===== config.mk =====
export PLATFORM = asap7
export DESIGN_NAME = lock_sequencer_flat
export DESIGN_NICKNAME = d
export VERILOG_FILES = /design/src/rtl/lock_seq_pkg.sv /design/src/rtl/lock_seq_if.sv /design/src/rtl/lock_seq_timer.sv /design/src/rtl/lock_sequencer.sv /design/src/flat_wrapper.sv
export SDC_FILE = /design/constraint.sdc
export NUM_CORES = 1
export LEC_CHECK = 0
export BUFFER_PORTS_ARGS = -buffer_cell BUFx2_ASAP7_75t_R
export CORE_ASPECT_RATIO = 2
export CORE_MARGIN = 2.5
export CORE_UTILIZATION = 60
export CORNER = BC
export CTS_CLUSTER_SIZE = 25
export DETAILED_ROUTE_END_ITERATION = 10
export GPL_TIMING_DRIVEN = 0
export PLACE_DENSITY_LB_ADDON = 0.08
export SKIP_CTS_REPAIR_TIMING = 1
export SYNTH_ARGS = -nofsm -noshare
export SYNTH_HDL_FRONTEND = slang
export SYNTH_SLANG_ARGS = --single-unit

===== constraint.sdc =====
# times in ps, capacitances in fF
create_clock -name clock -period 360 [get_ports clock]
set_input_delay 54 -clock clock [delete_from_list [all_inputs] [get_ports clock]]
set_output_delay 54 -clock clock [all_outputs]
set_load 2 [all_outputs]

===== src/rtl/lock_seq_pkg.sv =====
// Shared types and constants for the lock sequencer: FSM states, status encodings, digit width.
// Build option LOCK_SEQ_AUTORELOCK_EN is consumed by lock_sequencer, not by this package.
package lock_seq_pkg;

  localparam int unsigned DIGIT_W = 4;

  typedef enum logic [2:0] {
    StLocked,
    StEntry,
    StOpen,
    StProgram,
    StLockout
  } state_e;

  localparam logic [1:0] STAT_LOCKED  = 2'b00;
  localparam logic [1:0] STAT_OPEN    = 2'b01;
  localparam logic [1:0] STAT_PROG    = 2'b10;
  localparam logic [1:0] STAT_LOCKOUT = 2'b11;

  // ENTRY is still "locked" from the display's point of view.
  function automatic logic [1:0] status_of(state_e s);
    case (s)
      StOpen:    return STAT_OPEN;
      StProgram: return STAT_PROG;
      StLockout: return STAT_LOCKOUT;
      default:   return STAT_LOCKED;
    endcase
  endfunction

  function automatic int unsigned max_u(int unsigned a, int unsigned b);
    return (a > b) ? a : b;
  endfunction

endpackage


===== src/rtl/lock_seq_if.sv =====
// Pulse/digit inputs and display-facing outputs of the lock sequencer.
// The sequencer uses the slave modport; whoever drives the pulses uses master.
interface lock_seq_if;
  import lock_seq_pkg::*;

  logic               pulse_enter;
  logic               pulse_change;
  logic [DIGIT_W-1:0] sw;
  logic [1:0]         status;
  logic [2:0]         digit_idx;
  logic               err;
  logic               unlocked;

  modport master (
    output pulse_enter,
    output pulse_change,
    output sw,
    input  status,
    input  digit_idx,
    input  err,
    input  unlocked
  );

  modport slave (
    input  pulse_enter,
    input  pulse_change,
    input  sw,
    output status,
    output digit_idx,
    output err,
    output unlocked
  );

endinterface


===== src/rtl/lock_seq_timer.sv =====
// Loadable down-counter with zero flag, shared by the lockout and auto-relock timeouts.
// Load takes priority over counting; the count holds at zero.
module lock_seq_timer #(
  parameter int unsigned Width = 4
) (
  input  logic             clock,
  input  logic             reset,
  input  logic             load,
  input  logic [Width-1:0] load_val,
  input  logic             en,
  output logic             zero
);

  logic [Width-1:0] count_q;

  always_ff @(posedge clock) begin
    if (reset) begin
      count_q <= '0;
    end else if (load) begin
      count_q <= load_val;
    end else if (en && (count_q != '0)) begin
      count_q <= count_q - Width'(1);
    end
  end

  assign zero = (count_q == '0);

endmodule


===== src/rtl/lock_sequencer.sv =====
// Multi-digit code entry, failed-attempt lockout and code reprogramming for the digital lock.
// Define LOCK_SEQ_AUTORELOCK_EN to relock automatically after RELOCK_CYCLES idle cycles in OPEN.
module lock_sequencer
  import lock_seq_pkg::*;
#(
  parameter int unsigned              DIGITS         = 4,
  parameter logic [DIGITS*DIGIT_W-1:0] RESET_CODE    = 16'h1234,
  parameter int unsigned              MAX_FAIL       = 3,
  parameter int unsigned              LOCKOUT_CYCLES = 1000,
  parameter int unsigned              RELOCK_CYCLES  = 5000
) (
  input logic       clock,
  input logic       reset,
  lock_seq_if.slave bus
);

  localparam int unsigned CodeW = DIGITS * DIGIT_W;
  localparam int unsigned TMax  = max_u(LOCKOUT_CYCLES, RELOCK_CYCLES);
  localparam int unsigned TW    = (TMax > 1) ? $clog2(TMax) : 1;

  localparam logic [TW-1:0] LockLoad = TW'(LOCKOUT_CYCLES - 1);
`ifdef LOCK_SEQ_AUTORELOCK_EN
  localparam logic [TW-1:0] RelockLoad = TW'(RELOCK_CYCLES - 1);
`endif

  state_e             state_q, state_d;
  logic [2:0]         idx_q, idx_d;
  logic               mism_q, mism_d;
  logic [3:0]         fail_q, fail_d;
  logic [CodeW-1:0]   code_q, code_d;
  logic [CodeW-1:0]   shadow_q, shadow_d;
  logic               err_q, err_d;
  logic [1:0]         status_q;
  logic               unlocked_q;

  logic [DIGIT_W-1:0] cur_digit;
  logic [CodeW-1:0]   shadow_wr;
  logic               last;
  logic               miss;
  logic [3:0]         fail_inc;
  logic               tmr_load;
  logic [TW-1:0]      tmr_val;
  logic               tmr_en;
  logic               tmr_zero;

  lock_seq_timer #(
    .Width (TW)
  ) u_timer (
    .clock    (clock),
    .reset    (reset),
    .load     (tmr_load),
    .load_val (tmr_val),
    .en       (tmr_en),
    .zero     (tmr_zero)
  );

  // Digit 0 lives in the most significant nibble.
  always_comb begin
    cur_digit = '0;
    shadow_wr = shadow_q;
    for (int unsigned d = 0; d < DIGITS; d++) begin
      if (idx_q == 3'(d)) begin
        cur_digit = code_q[(DIGITS-1-d)*DIGIT_W +: DIGIT_W];
        shadow_wr[(DIGITS-1-d)*DIGIT_W +: DIGIT_W] = bus.sw;
      end
    end
  end

  assign last     = (idx_q == 3'(DIGITS - 1));
  assign miss     = (bus.sw != cur_digit);
  assign fail_inc = fail_q + 4'd1;

`ifdef LOCK_SEQ_AUTORELOCK_EN
  assign tmr_en = (state_q == StLockout) || (state_q == StOpen);
`else
  assign tmr_en = (state_q == StLockout);
`endif

  always_comb begin
    state_d  = state_q;
    idx_d    = idx_q;
    mism_d   = mism_q;
    fail_d   = fail_q;
    code_d   = code_q;
    shadow_d = shadow_q;
    err_d    = 1'b0;
    tmr_load = 1'b0;
    tmr_val  = LockLoad;

    unique case (state_q)
      StLocked, StEntry: begin
        if (bus.pulse_change) begin
          state_d = StLocked;
          idx_d   = '0;
          mism_d  = 1'b0;
        end else if (bus.pulse_enter) begin
          if (!last) begin
            state_d = StEntry;
            idx_d   = idx_q + 3'd1;
            mism_d  = mism_q | miss;
          end else begin
            idx_d  = '0;
            mism_d = 1'b0;
            if (!(mism_q | miss)) begin
              state_d = StOpen;
              fail_d  = '0;
`ifdef LOCK_SEQ_AUTORELOCK_EN
              tmr_load = 1'b1;
              tmr_val  = RelockLoad;
`endif
            end else begin
              fail_d = fail_inc;
              err_d  = 1'b1;
              if (fail_inc == 4'(MAX_FAIL)) begin
                state_d  = StLockout;
                tmr_load = 1'b1;
                tmr_val  = LockLoad;
              end else begin
                state_d = StLocked;
              end
            end
          end
        end
      end

      StOpen: begin
`ifdef LOCK_SEQ_AUTORELOCK_EN
        if (bus.pulse_enter || bus.pulse_change) begin
          tmr_load = 1'b1;
          tmr_val  = RelockLoad;
        end
`endif
        if (bus.pulse_change) begin
          state_d = StProgram;
          idx_d   = '0;
        end else if (bus.pulse_enter) begin
          state_d = StLocked;
          idx_d   = '0;
          mism_d  = 1'b0;
`ifdef LOCK_SEQ_AUTORELOCK_EN
        end else if (tmr_zero) begin
          state_d = StLocked;
          idx_d   = '0;
          mism_d  = 1'b0;
`endif
        end
      end

      StProgram: begin
        if (bus.pulse_change) begin
          state_d = StOpen;
          idx_d   = '0;
`ifdef LOCK_SEQ_AUTORELOCK_EN
          tmr_load = 1'b1;
          tmr_val  = RelockLoad;
`endif
        end else if (bus.pulse_enter) begin
          shadow_d = shadow_wr;
          if (last) begin
            // Commit includes the digit being written this cycle.
            code_d  = shadow_wr;
            state_d = StOpen;
            idx_d   = '0;
`ifdef LOCK_SEQ_AUTORELOCK_EN
            tmr_load = 1'b1;
            tmr_val  = RelockLoad;
`endif
          end else begin
            idx_d = idx_q + 3'd1;
          end
        end
      end

      StLockout: begin
        if (tmr_zero) begin
          state_d = StLocked;
          fail_d  = '0;
          idx_d   = '0;
          mism_d  = 1'b0;
        end
      end

      default: begin
        state_d = StLocked;
        idx_d   = '0;
        mism_d  = 1'b0;
      end
    endcase
  end

  always_ff @(posedge clock) begin
    if (reset) begin
      state_q    <= StLocked;
      idx_q      <= '0;
      mism_q     <= 1'b0;
      fail_q     <= '0;
      code_q     <= RESET_CODE;
      shadow_q   <= '0;
      err_q      <= 1'b0;
      status_q   <= STAT_LOCKED;
      unlocked_q <= 1'b0;
    end else begin
      state_q    <= state_d;
      idx_q      <= idx_d;
      mism_q     <= mism_d;
      fail_q     <= fail_d;
      code_q     <= code_d;
      shadow_q   <= shadow_d;
      err_q      <= err_d;
      status_q   <= status_of(state_d);
      unlocked_q <= (state_d == StOpen) || (state_d == StProgram);
    end
  end

  assign bus.status    = status_q;
  assign bus.digit_idx = idx_q;
  assign bus.err       = err_q;
  assign bus.unlocked  = unlocked_q;

endmodule


===== src/flat_wrapper.sv =====
// flat-port wrapper written by rule: the top's interface ports become plain ports
module lock_sequencer_flat import lock_seq_pkg::*;
#(
  parameter int unsigned              DIGITS         = 4,
  parameter logic [DIGITS*DIGIT_W-1:0] RESET_CODE    = 16'h1234,
  parameter int unsigned              MAX_FAIL       = 3,
  parameter int unsigned              LOCKOUT_CYCLES = 1000,
  parameter int unsigned              RELOCK_CYCLES  = 5000
)
  (clock, reset, bus_pulse_enter, bus_pulse_change, bus_sw, bus_status, bus_digit_idx, bus_err, bus_unlocked);
  lock_seq_if bus_i ();
  input logic clock;
  input logic reset;
  input wire logic [$bits(bus_i.pulse_enter)-1:0] bus_pulse_enter;
  input wire logic [$bits(bus_i.pulse_change)-1:0] bus_pulse_change;
  input wire logic [$bits(bus_i.sw)-1:0] bus_sw;
  output wire logic [$bits(bus_i.status)-1:0] bus_status;
  output wire logic [$bits(bus_i.digit_idx)-1:0] bus_digit_idx;
  output wire logic [$bits(bus_i.err)-1:0] bus_err;
  output wire logic [$bits(bus_i.unlocked)-1:0] bus_unlocked;
  assign bus_i.pulse_enter = bus_pulse_enter;
  assign bus_i.pulse_change = bus_pulse_change;
  assign bus_i.sw = bus_sw;
  assign bus_status = bus_i.status;
  assign bus_digit_idx = bus_i.digit_idx;
  assign bus_err = bus_i.err;
  assign bus_unlocked = bus_i.unlocked;
  lock_sequencer #(.DIGITS(DIGITS), .RESET_CODE(RESET_CODE), .MAX_FAIL(MAX_FAIL), .LOCKOUT_CYCLES(LOCKOUT_CYCLES), .RELOCK_CYCLES(RELOCK_CYCLES)) u_core (.clock(clock), .reset(reset), .bus(bus_i));
endmodule

== Word level (Yosys, flattened, before mapping) ==
Cells that the tools add are included.

* Multiplexer cells: 50
* Eq/ne operators: 21
* Reductions and logical operators: 17
* Add/subtract/negate cells: 3
* Bitwise gates (word level): 6

{| class="wikitable"
|+ Operators by type and width
! kind !! number
|-
| 4-bit 2-to-1 mux || 13
|-
| 3-bit 2-to-1 mux || 17
|-
| 10-bit 2-to-1 mux || 2
|-
| 3-bit by 2-bit == test with 1-bit output (second input constant) || 6
|-
| 13-bit logical NOT || 1
|-
| 1-bit 2-to-1 mux || 13
|-
| 13-bit nonzero test || 1
|-
| 13-bit by 1-bit subtractor with 13-bit output (second input constant) || 1
|-
| 3-bit case mux with 4 select lines || 1
|-
| 5-bit AND reduction || 2
|-
| 3-bit case mux with 3 select lines || 1
|-
| 2-bit inequality test (second input constant) || 4
|-
| 4-bit case mux with 2 select lines || 1
|-
| 3-bit by 1-bit == test with 1-bit output (second input constant) || 2
|-
| 3-bit == test (second input constant) || 2
|-
| 3-bit logical NOT || 2
|-
| 3-bit inequality test (second input constant) || 2
|-
| 2-bit case mux with 3 select lines || 1
|-
| 3-bit AND reduction || 2
|-
| 1-bit NOT || 5
|-
| 5-bit OR reduction || 1
|-
| 4-bit by 1-bit adder with 4-bit output (second input constant) || 1
|-
| 4-bit by 2-bit == test with 1-bit output (second input constant) || 1
|-
| 2-bit by 1-bit inequality test with 1-bit output (second input constant) || 2
|-
| 11 further kinds || 13
|}

* Word-level logic and storage cells: 108
* Bits in registers: 60

== Depth between registers and ports, before layout ==
Gate-level depths: netlist (run 1).

* Depth after elaboration: 14
* Mapped depth: 11

== Cells and area by module ==
A second synthesis (run 1) with hierarchy kept.

* Cell total of the unflattened synthesis: 351
* Area total of the unflattened synthesis: 45.227 um^2

{| class="wikitable"
|+ By module, submodules not included
! module !! times used !! area an instance (um^2) !! cells an instance
|-
| lock_sequencer || 1 || 31.391 || 245
|-
| lock_seq_timer || 1 || 13.836 || 106
|}

== Worst setup path before layout (run 1) ==
Ideal clock, no wire load.

* Path kind: register -> register
* From: register u_core.u_timer.count_q[0]
* To: register u_core.fail_q[3]
* Cell stages (with the launch flop): 9
* Required time: 344.9 ps
* Clock period less this slack: 239.2 ps
* Setup slack: 120.8 ps
* Data arrival time: 224.1 ps
* Path buffers: 0
* Library setup time: 15.1 ps
* Path through: DFFHQNx1 > AND5x1 > AND5x2 > NOR2x2 > OR3x1 > OR3x1 > NOR2x1 > XNOR2x1 > OA21x2

* Word-level cells in the longest chain between the ends: 3

{| class="wikitable"
|+ RTL lines
! item !! line !! source
|-
| start: declaration || lock_seq_timer.sv:14 || <nowiki>logic [Width-1:0] count_q;</nowiki>
|-
| start signal: assignment || lock_seq_timer.sv:20 || <nowiki>count_q <= load_val;</nowiki>
|-
| start signal: assignment || lock_seq_timer.sv:22 || <nowiki>count_q <= count_q - Width'(1);</nowiki>
|-
| 13-bit logical NOT || lock_seq_timer.sv:26 || <nowiki>assign zero = (count_q == '0);</nowiki>
|-
| 2-bit by 1-bit inequality test with 1-bit output (no source line) || -- ||
|-
| 5-bit AND reduction (no source line) || -- ||
|-
| end signal: assignment || lock_sequencer.sv:206 || <nowiki>fail_q <= fail_d;</nowiki>
|-
| end: declaration || lock_sequencer.sv:29 || <nowiki>logic [3:0] fail_q, fail_d;</nowiki>
|}

Every way passes these cells.
A chain may end at the register's enable or synchronous reset.

== Worst setup path after layout (run 1) ==
* From: register u_core.idx_q[1] (netlist: u_core.bus.digit_idx[1])
* To: register u_core.u_timer.count_q[6]

* Word-level cells in the longest chain between the ends: 13
* Elaborated cells on any way between the ends: 17
* Those cells by class: eq/ne (4); mux (10); bitwise (1); reduce/logical (2)

{| class="wikitable"
|+ RTL lines
! item !! line !! source
|-
| start: declaration || lock_sequencer.sv:27 || <nowiki>logic [2:0] idx_q, idx_d;</nowiki>
|-
| start signal: assignment || lock_sequencer.sv:204 || <nowiki>idx_q <= idx_d;</nowiki>
|-
| 3-bit logical NOT || lock_sequencer.sv:62 || <nowiki>if (idx_q == 3'(d)) begin</nowiki>
|-
| 4-bit 2-to-1 mux (4 in series) || lock_sequencer.sv:62 ||
|-
| 4-bit inequality test || lock_sequencer.sv:70 || <nowiki>assign miss = (bus.sw != cur_digit);</nowiki>
|-
| 1-bit bitwise OR || lock_sequencer.sv:104 || <nowiki>if (!(mism_q | miss)) begin</nowiki>
|-
| 1-bit 2-to-1 mux || lock_sequencer.sv:104 ||
|-
| 1-bit 2-to-1 mux * || lock_sequencer.sv:97 || <nowiki>if (!last) begin</nowiki>
|-
| 1-bit 2-to-1 mux * || lock_sequencer.sv:96 || <nowiki>end else if (bus.pulse_enter) begin</nowiki>
|-
| 1-bit 2-to-1 mux * || lock_sequencer.sv:92 || <nowiki>if (bus.pulse_change) begin</nowiki>
|-
| 1-bit 2-to-1 mux * || lock_sequencer.sv:90 || <nowiki>unique case (state_q)</nowiki>
|-
| 10-bit 2-to-1 mux or 2-bit nonzero test (tied branches) || -- ||
|}

Mark *: on every way between the ends. The rest lies on a longest branch, timed or not.

==> reports/results.ini, run 1 <==
[floorplanning]
core_um2=65.52
io_pins=15
rows=42
die_area_um2=181.3
start_util_pct=62.75
die_h_um=16.71
die_w_um=10.85

[global_route]
grt_usage_pct=5.319
grt_pass1_vias=2638
grt_most_used_layer=M3
grt_max_degree=19
use_m3_pct=13.55
grt_pass1_wl_um=1266
overflow=0
use_m2_pct=8.741
grt_use_m4_pct=1.559

[finish]
drive_above_1_share_pct=34.14
final.fill_count=378
final_cells=415
nets=338
antennaDiodeCount=0
fin_area_um2=45.31
syn_to_final_growth_pct=10.21

[routing]
route.detailed.drc=0
wl_m4_um=37
wl_per_cell_um=1.887
num_vias=2666
route.m3.wl_um=477
first_pass_iters=2
drt_iter0_drc=39
wirelength_m2_um=254
wirelength_um=783
antenna_left=0
routed_via_density=6.424

[timing]
clock_skew_ps=3.289
tightest_slew_ps=48.78
setup_viol=0
grt_setup_unrepaired=no
fin_crit_ps=252.4
worst_slack_ps=107.6
finalSetupTns_ps=0
finalMaxSlewViolations=0
max_freq_mhz=3962
finalHoldViolCount=0
fin_crit_sh_pct=70.11
max_slew_margin_pct=84.76

[worst_setup_path]
cp_top_family=compound AO/OA/AOI/OAI gates
worstPathMaxFanout=10
cp_slowest_cell=DFFHQNx1
startpoint=u_core.bus.digit_idx[1]
critPathRequiredTime_ps=394
reg2reg_from=u_core.bus.digit_idx[1]
startpoint_type=flop
cp.arrival_ps=287
reg2regPathDepth=11
path_buf_inv=3
critPathKind=flop to flop
path_cells=BUFx6f > BUFx12f > NOR2x1 > AO21x1 > AO21x1 > AND3x1 > OA211x2 > AO21x2 > OR3x1 > BUFx6f > OAI21x1
r2r-end=u_core.u_timer.count_q[6]
cp-end-kind=flop
slowest_delay_ps=41
r2r_slack_ps=108

[synthesis]
yosys.area.top_type_share_pct=39.01
syn-cell-area_um2=41.12
syn_inst=310
syn-num-nets=318
ys_types=38
synthFlopType=DFFHQNx1
async_flop_share_pct=0
synth_top_area_cell=DFFHQNx1
synth_area_leaders=DFFHQNx1 39%, NAND2x1 7.2%, OA211x2 6.0%
ys_ff_latch=55
yosys_warnings=1
avgSynthCellArea_um2=0.1326
yosysSeqAreaShare_pct=39.01

[placed_design]
io_buffers=13
dp_hpwl_um=613.4
routabilityCongestion=0.5176
dpl_cell_area_um2=44.51
place_ws_ps=108.2
dpl.cell_count=407

[min_path]
min_delay_path_depth=2
min_to=u_core.shadow_q[11]
hold_start=bus_sw[3]
worstHoldPathType=primary input to flop

[power_and_ir_drop]
leakagePower_nw=29.92
peakVddDrop_uv=7112
power_w=0.0003921
power_density_nw_per_um2=8652

[clocking]
numCtsBuffers=5
cts_tree=built
clk_pin_slew_worst_paths_ps=24
cts_htree_levels=2
cts.sink_count=55
cts.path.max_buffers=2
clkLatencyLatePin_ps=46
root_buffer=BUFx4

[job]
max-cap-violations=0

[run_status]
outcome=complete, no violations

layout make-up:
cell class | count | area (um^2) | area share (%)
well taps | 84 | 2.449 | 5.405
clock buffers | 5 | 0.5103 | 1.126
clock inverters | 3 | 0.2916 | 0.6435
plain buffers | 20 | 1.997 | 4.408
repair buffers | 13 | 0.9477 | 2.091
inverters | 31 | 1.385 | 3.057
multi-input cells | 204 | 21.70 | 47.88
flip-flops and latches | 55 | 16.04 | 35.39
power breakdown:
group          internal, W  switching, W
clock network    0.0000405     0.0000818
registers         0.000230   0.000000743
logic            0.0000167     0.0000228
metrics by stage:
| stage | hold WS (ps) | util (%) |
|---|---|---|
| final | 33.94 | 69.16 |
| after global placement | 36.06 | 67.94 |
| after global routing | 32.11 | 69.16 |
| after floorplan | 35.12 | - |
| after CTS | 33.90 | 69.16 |
| after detailed placement | 36.38 | 67.94 |
worst register-to-register path: cells and delay by family (launching register included):
kind,cells,stage delay [ps]
buf+inv,3,55
simple gates,3,49
flops,1,41
compound gates,5,96
cells in the final DEF (no fill, tap or decap), types with 5 or more instances in the layout:
| cell | netlist | final |
|---|---|---|
| AOI21x1 | 8 | 8 |
| OR4x1 | 5 | 5 |
| BUFx4 | 0 | 5 |
| NOR2x1 | 17 | 17 |
| OR3x1 | 9 | 9 |
| OR5x1 | 5 | 5 |
| XNOR2x2 | 9 | 9 |
| AND2x2 | 12 | 12 |
| DFFHQNx1 | 55 | 55 |
| OAI21x1 | 10 | 10 |
| OA211x2 | 21 | 21 |
| AND3x1 | 12 | 12 |
| BUFx2 | 13 | 26 |
| AO21x1 | 21 | 21 |
| NAND2x1 | 34 | 34 |
| INVx1 | 29 | 29 |
| OA21x2 | 13 | 13 |
Yosys cell counts (all sizes together), types with 2 or more instances:
cell	number
INV	31
AO21	22
AND5	4
OR2	3
OAI21	10
OA211	21
NOR2	18
AOI21	8
DFFHQN	55
AND2	12
OR3	9
OA21	13
OR4	6
XNOR2	10
OAI22	2
AND3	13
AOI211	3
OR5	5
AND4	3
BUF	20
NAND2	35
XOR2	4
registers in the layout, indices dropped and copies added, names as in the netlist:
register,count
u_core.u_timer.count_q,13
u_core.bus.err,1
u_core.mism_q,1
u_core.bus.status,2
u_core.fail_q,4
u_core.code_q,16
u_core.shadow_q,12
u_core.state_q,2
u_core.bus.unlocked,1
u_core.bus.digit_idx,3
how the worst max path moves through the flow:
stage | cells past startpoint | endpoint | slack, ps
2_1_floorplan | 8 | u_core.fail_q[3] | 121
3_3_place_gp | 8 | u_core.fail_q[3] | 109
3_5_place_dp | 8 | u_core.fail_q[3] | 108
4_1_cts | 11 | u_core.u_timer.count_q[9] | 109
5_1_grt | 11 | u_core.u_timer.count_q[9] | 100
6_report | 11 | u_core.u_timer.count_q[6] | 108
routing by layer:
metal	share of wire [%]	vias to the layer above
M1	-	1094
M2	32	1480
M4	4.7	12
M3	61	80
M5	1.7	0
M6	0	0
M7	0	-
logic make-up after synthesis:
group / after synthesis / synth area share, %
and+or+nand+nor: 109 / 25.57
AOI/OAI and AO/OA: 81 / 21.70
DFF: 55 / 39.01
buffers and inverters: 51 / 8.227
xor gates and xnor gates: 14 / 5.496
Power figures use the tool's default switching activity.
==> inputs of run 2 (changes only) <==
--- a/config.mk
+++ b/config.mk
@@ -5,6 +5,7 @@
 export SDC_FILE = /design/constraint.sdc
 export NUM_CORES = 1
 export LEC_CHECK = 0
+export ABC_AREA = 1
 export BUFFER_PORTS_ARGS = -buffer_cell BUFx2_ASAP7_75t_R
 export CORE_ASPECT_RATIO = 2
 export CORE_MARGIN = 2.5
==> constraint.sdc (replaced) <==
# times in ps, capacitances in fF
create_clock -name clock -period 250 [get_ports clock]
set_input_delay 37.5 -clock clock [delete_from_list [all_inputs] [get_ports clock]]
set_output_delay 37.5 -clock clock [all_outputs]
set_load 2 [all_outputs]
==> reports/results.ini, run 2 <==
[run_status]
outcome=complete, no violations

[worst_setup_path]
cp.arrival_ps=279
critPathKind=flop to flop
critPathRequiredTime_ps=284
cp-end-kind=flop
reg2reg_from=u_core.bus.digit_idx[0]
worstPathMaxFanout=7
r2r-end=u_core.u_timer.count_q[8]
startpoint_type=flop
r2r_slack_ps=5
reg2regPathDepth=14

[clocking]
root_buffer=BUFx4
cts.sink_count=55
numCtsBuffers=5
cts_htree_levels=2
clkLatencyLatePin_ps=46
clk_pin_slew_worst_paths_ps=24
cts.path.max_buffers=2
cts_tree=built

[power_and_ir_drop]
peakVddDrop_uv=4045
power_density_nw_per_um2=12250
leakagePower_nw=38.03

[min_path]
min_to=u_core.code_q[1]
worstHoldPathType=primary input to flop
hold_start=bus_sw[1]
min_delay_path_depth=3

[finish]
final_common_cell=DFFHQNx1
mostFrequentLayoutCells=55 x DFFHQNx1, 52 x INVx1, 38 x BUFx3, 36 x NOR2x1, 35 x NAND2x1
antennaDiodeCount=0
reg_top3=u_core.code_q x16, u_core.u_timer.count_q x13, u_core.shadow_q x12
regMostFlops=u_core.code_q
syn_to_final_growth_pct=19.41
nets=447
drive_above_1_share_pct=33.86
largest_reg_flops=16

[timing]
fin_crit_sh_pct=98.14
setup_viol=0
fin_crit_ps=245.3
max_freq_mhz=4076
worst_slack_ps=4.662
tightest_slew_ps=51.14
max_slew_margin_pct=84.02
finalHoldViolCount=0
finalSetupTns_ps=0
clock_skew_ps=4.607
finalMaxSlewViolations=0

[synthesis]
yosysSeqAreaShare_pct=34.44
yosys.area.top_type_share_pct=34.44
syn_inst=376
synth_common_cells=55 x DFFHQNx1, 52 x INVx1, 37 x NOR2x1
synthFlopType=DFFHQNx1
syn-cell-area_um2=46.57
syn-num-nets=384
synth_top_area_cell=DFFHQNx1
ys_ff_latch=55
synth_area_leaders=DFFHQNx1 34%, NOR2x1 7.0%, AOI21x1 6.8%
yosys_warnings=1
ys_types=32
async_flop_share_pct=0
avgSynthCellArea_um2=0.1239
synth_most_common_cell=DFFHQNx1

[global_route]
grt_most_used_layer=M3
grt_usage_pct=5.625
grt_max_degree=17
use_m2_pct=8.949
grt_use_m4_pct=1.679
overflow=0
use_m3_pct=14.67
grt_pass1_vias=3001
grt_pass1_wl_um=1409

[floorplanning]
io_pins=15
die_area_um2=196.0
rows=45
core_um2=74.80
die_w_um=11.23
start_util_pct=62.26
die_h_um=17.46

[job]
max-cap-violations=0

[routing]
antenna_left=0
wirelength_um=950
drt_iter0_drc=27
routed_via_density=6.179
route.detailed.drc=0
num_vias=3275
wl_per_cell_um=1.792
first_pass_iters=2

[placed_design]
io_buffers=13
place_ws_ps=-24.56
routabilityCongestion=0.5204
dp_hpwl_um=708.5

## run 2: layout make-up
class | count | area, um^2
flip-flops and latches | 55 | 16.04
inverters | 56 | 2.522
repair buffers | 54 | 4.636
well taps | 90 | 2.624
clock buffers | 8 | 1.254
plain buffers | 17 | 1.662
fillers | 416 | 19.19
multi-input cells | 250 | 26.87
## run 2: worst max path at each step
stage                                        from                         end  slack [ps]  depth (start not counted)
after floorplan           u_core.bus.digit_idx[0]  u_core.u_timer.count_q[12]         0.7                         12
after global placement    u_core.bus.digit_idx[0]   u_core.u_timer.count_q[4]         -24                         11
after detailed placement  u_core.bus.digit_idx[0]   u_core.u_timer.count_q[4]         -25                         11
after CTS                 u_core.bus.digit_idx[0]  u_core.u_timer.count_q[12]         -22                         11
after global routing      u_core.bus.digit_idx[0]   u_core.u_timer.count_q[2]          -4                         14
final                     u_core.bus.digit_idx[0]   u_core.u_timer.count_q[8]           5                         14
## run 2: where the power goes
| part | total (W) | internal [W] | switching, W |
|---|---|---|---|
| Clock | 0.000242 | 0.000134 | 0.000108 |
| Combinational | 0.000108 | 0.0000488 | 0.0000591 |
| Sequential | 0.000332 | 0.000331 | 0.00000103 |
| Total | 0.000681 | 0.000513 | 0.000168 |
## run 2: critical path, cell delays in order (launching register included)
cell,delay [ps]
DFFHQNx1,40
BUFx12,22
NAND2x2,19
NOR2x2,15
BUFx3,16
NAND2x1,8
NAND2x1,8
NOR2x1,9
AOI21x1,10
NAND2x1,14
NOR2x2,16
NAND2x2,17
BUFx3,16
AOI22x1,8
AOI21x1,11
## run 2: layer usage
layer,routed length [um],vias to the layer above
M3,597,131
M4,56,13
M2,280,1772
M5,16,0
M7,0,-
M6,0,0
M1,-,1359
## run 2: logic make-up (layout without fill, tap and decap cells)
| kind of cell | Yosys count | after routing | share of synthesized area, % |
|---|---|---|---|
| and+or+nand+nor | 129 | 131 | 28.27 |
| buffers and inverters | 73 | 135 | 8.986 |
| AOI/OAI and AO/OA | 115 | 115 | 26.93 |
| DFF | 55 | 55 | 34.44 |
| xor gates and xnor gates | 4 | 4 | 1.378 |
## run 2: per-stage QoR
stage,power [W],hold WS [ps],util [%],cells,cell area (um^2)
floorplan,0.0004147,36.09,-,376,46.57
global placement,0.0004267,37.41,67.04,479,50.14
detailed placement,0.0004274,37.73,67.04,479,50.14
CTS,0.0006589,11.91,68.71,487,51.39
global route,0.0006970,13.47,74.35,530,55.61
finish,0.0006814,14.63,74.35,530,55.61
==> inputs of run 3 (changes only) <==
--- a/config.mk
+++ b/config.mk
@@ -5,11 +5,10 @@
 export SDC_FILE = /design/constraint.sdc
 export NUM_CORES = 1
 export LEC_CHECK = 0
-export ABC_AREA = 1
 export BUFFER_PORTS_ARGS = -buffer_cell BUFx2_ASAP7_75t_R
 export CORE_ASPECT_RATIO = 2
 export CORE_MARGIN = 2.5
-export CORE_UTILIZATION = 60
+export CORE_UTILIZATION = 55
 export CORNER = BC
 export CTS_CLUSTER_SIZE = 25
 export DETAILED_ROUTE_END_ITERATION = 10
==> constraint.sdc (replaced) <==
# times in ps, capacitances in fF
create_clock -name clock -period 206 [get_ports clock]
set_input_delay 30.9 -clock clock [delete_from_list [all_inputs] [get_ports clock]]
set_output_delay 30.9 -clock clock [all_outputs]
set_load 2 [all_outputs]
==> reports/results.ini, run 3 (same netlist as run 1, synthesis figures left out) <==
[floorplanning]
die_h_um=17.23
die_area_um2=191.4
rows=44
core_um2=71.85
start_util_pct=57.22
io_pins=15
die_w_um=11.11

[routing]
route.detailed.drc=0
num_vias=2759
wl_per_cell_um=1.873
routed_via_density=6.372
wirelength_um=811
first_pass_iters=2
drt_iter0_drc=27
antenna_left=0

[timing]
tightest_slew_ps=50.46
max_freq_mhz=4016
finalSetupTns_ps=-747.8
fin_crit_ps=249.0
setup_viol=24
worst_slack_ps=-43.00
finalMaxSlewViolations=0
whs_ps=12.01
max_slew_margin_pct=84.23
clock_skew_ps=3.145
fin_crit_sh_pct=120.9
finalHoldViolCount=0
grt_setup_unrepaired=yes

[power_and_ir_drop]
comb_power_share_pct=11.1
power_w=0.0006971
leakagePower_nw=32.68
p_clk_share_pct=31.1
switchingPower_w=0.0001722
swShare_pct=24.70
intPower_w=0.0005248
power_density_nw_per_um2=14660
seqPwrFrac_pct=57.8
peakVddDrop_uv=4831

[finish]
fin_area_um2=47.56
antennaDiodeCount=0
nets=352
mostFrequentLayoutCells=53 x DFFHQNx1, 34 x NAND2x1, 28 x INVx1, 26 x BUFx2, 21 x OA211x2
syn_to_final_growth_pct=15.67
reg_top3=u_core.code_q x16, u_core.u_timer.count_q x13, u_core.shadow_q x12
regMostFlops=u_core.code_q
utilization_pct=66.19
final_common_cell=DFFHQNx1
largest_reg_flops=16
drive_above_1_share_pct=39.42

[placed_design]
routabilityCongestion=0.5287
dp_hpwl_um=621.1
io_buffers=13
dpl_cell_area_um2=45.10

[worst_setup_path]
reg2regPathDepth=11
r2r_slack_ps=-43
critPathKind=flop to flop
slowest_delay_ps=44
cp.arrival_ps=282
critPathRequiredTime_ps=239
reg2reg_from=u_core.bus.digit_idx[1]
cp_top_family=compound AO/OA/AOI/OAI gates
startpoint_type=flop
path_buf_inv=3
r2r-end=u_core.u_timer.count_q[1]
cp-end-kind=flop
crit_top_cell=BUFx6f
cp_slowest_cell=DFFHQNx1
worstPathMaxFanout=8
path_cells=BUFx6f > BUFx6f > NAND2x1 > OA211x2 > OA21x2 > XNOR2x2 > AND3x4 > AO21x2 > OR3x1 > BUFx6f > OAI21x1

[clocking]
numCtsBuffers=5
root_buffer=BUFx4
clkLatencyLatePin_ps=45
clk_pin_slew_worst_paths_ps=22
cts.sink_count=55
cts_tree=built
cts_htree_levels=2
cts.path.max_buffers=2

[job]
max-cap-violations=0

[global_route]
grt_pass1_wl_um=1257
grt_most_used_layer=M3
overflow=0
grt_usage_pct=5.083
grt_use_m4_pct=1.451
grt_pass1_vias=2601
use_m2_pct=8.389
grt_max_degree=16
use_m3_pct=12.70

[min_path]
worstHoldPathType=primary input to flop
hold_start=bus_sw[2]
min_delay_path_depth=2
min_to=u_core.shadow_q[10]

[run_status]
outcome=finished, violations left
violations=setup timing

==> run 3: cell types whose count changed in the layout (fill, tap and decap cells not counted), moves of 6 or more <==
cell,previous run,this run
AO21x1,33,20
AOI21x1,27,8
BUFx3,38,13
INVx1,52,28
NAND2x2,8,1
NOR2x1,36,15
NOR3x1,12,1
OA211x2,13,21
OR3x1,1,9
XNOR2x2,3,9
==> run 3: how the worst max path moves through the flow <==
stage	start	end	slack (ps)	depth (start not counted)
floorplan	u_core.bus.digit_idx[1]	u_core.u_timer.count_q[5]	-28	11
global placement	u_core.bus.digit_idx[1]	u_core.u_timer.count_q[5]	-41	11
detailed placement	u_core.bus.digit_idx[1]	u_core.fail_q[3]	-42	10
CTS	u_core.bus.digit_idx[1]	u_core.u_timer.count_q[0]	-43	11
global route	u_core.bus.digit_idx[1]	u_core.u_timer.count_q[1]	-46	11
finish	u_core.bus.digit_idx[1]	u_core.u_timer.count_q[1]	-43	11
==> run 3: metal layers <==
layer,vias to the layer above,wire length [um]
M1,1122,-
M2,1536,254
M3,87,496
M4,14,40
M5,0,19
M6,0,0
M7,-,0
==> run 3: cell type report <==
cell class	instances	area, um^2
clock buffers	8	0.8165
inverters	31	1.400
well taps	88	2.566
flip-flops and latches	55	16.07
multi-input cells	204	22.39
repair buffers	27	2.289
plain buffers	20	2.027
fillers	426	24.29
==> run 3: per-stage QoR <==
stage | setup slack [ps] | std cells
2_1_floorplan | -27.95 | 310
5_1_grt | -45.58 | 433
6_report | -43.00 | 433
3_3_place_gp | -40.78 | 411
3_5_place_dp | -41.72 | 411
4_1_cts | -42.99 | 419
==> run 3: power by group through the flow <==
stage | registers [W] | logic (W) | clock network [W]
after floorplan | 0.000419 | 0.0000562 | 0
after global placement | 0.000419 | 0.0000700 | 0
after detailed placement | 0.000419 | 0.0000700 | 0
after CTS | 0.000403 | 0.0000702 | 0.000219
after global routing | 0.000403 | 0.0000802 | 0.000229
final | 0.000403 | 0.0000775 | 0.000217
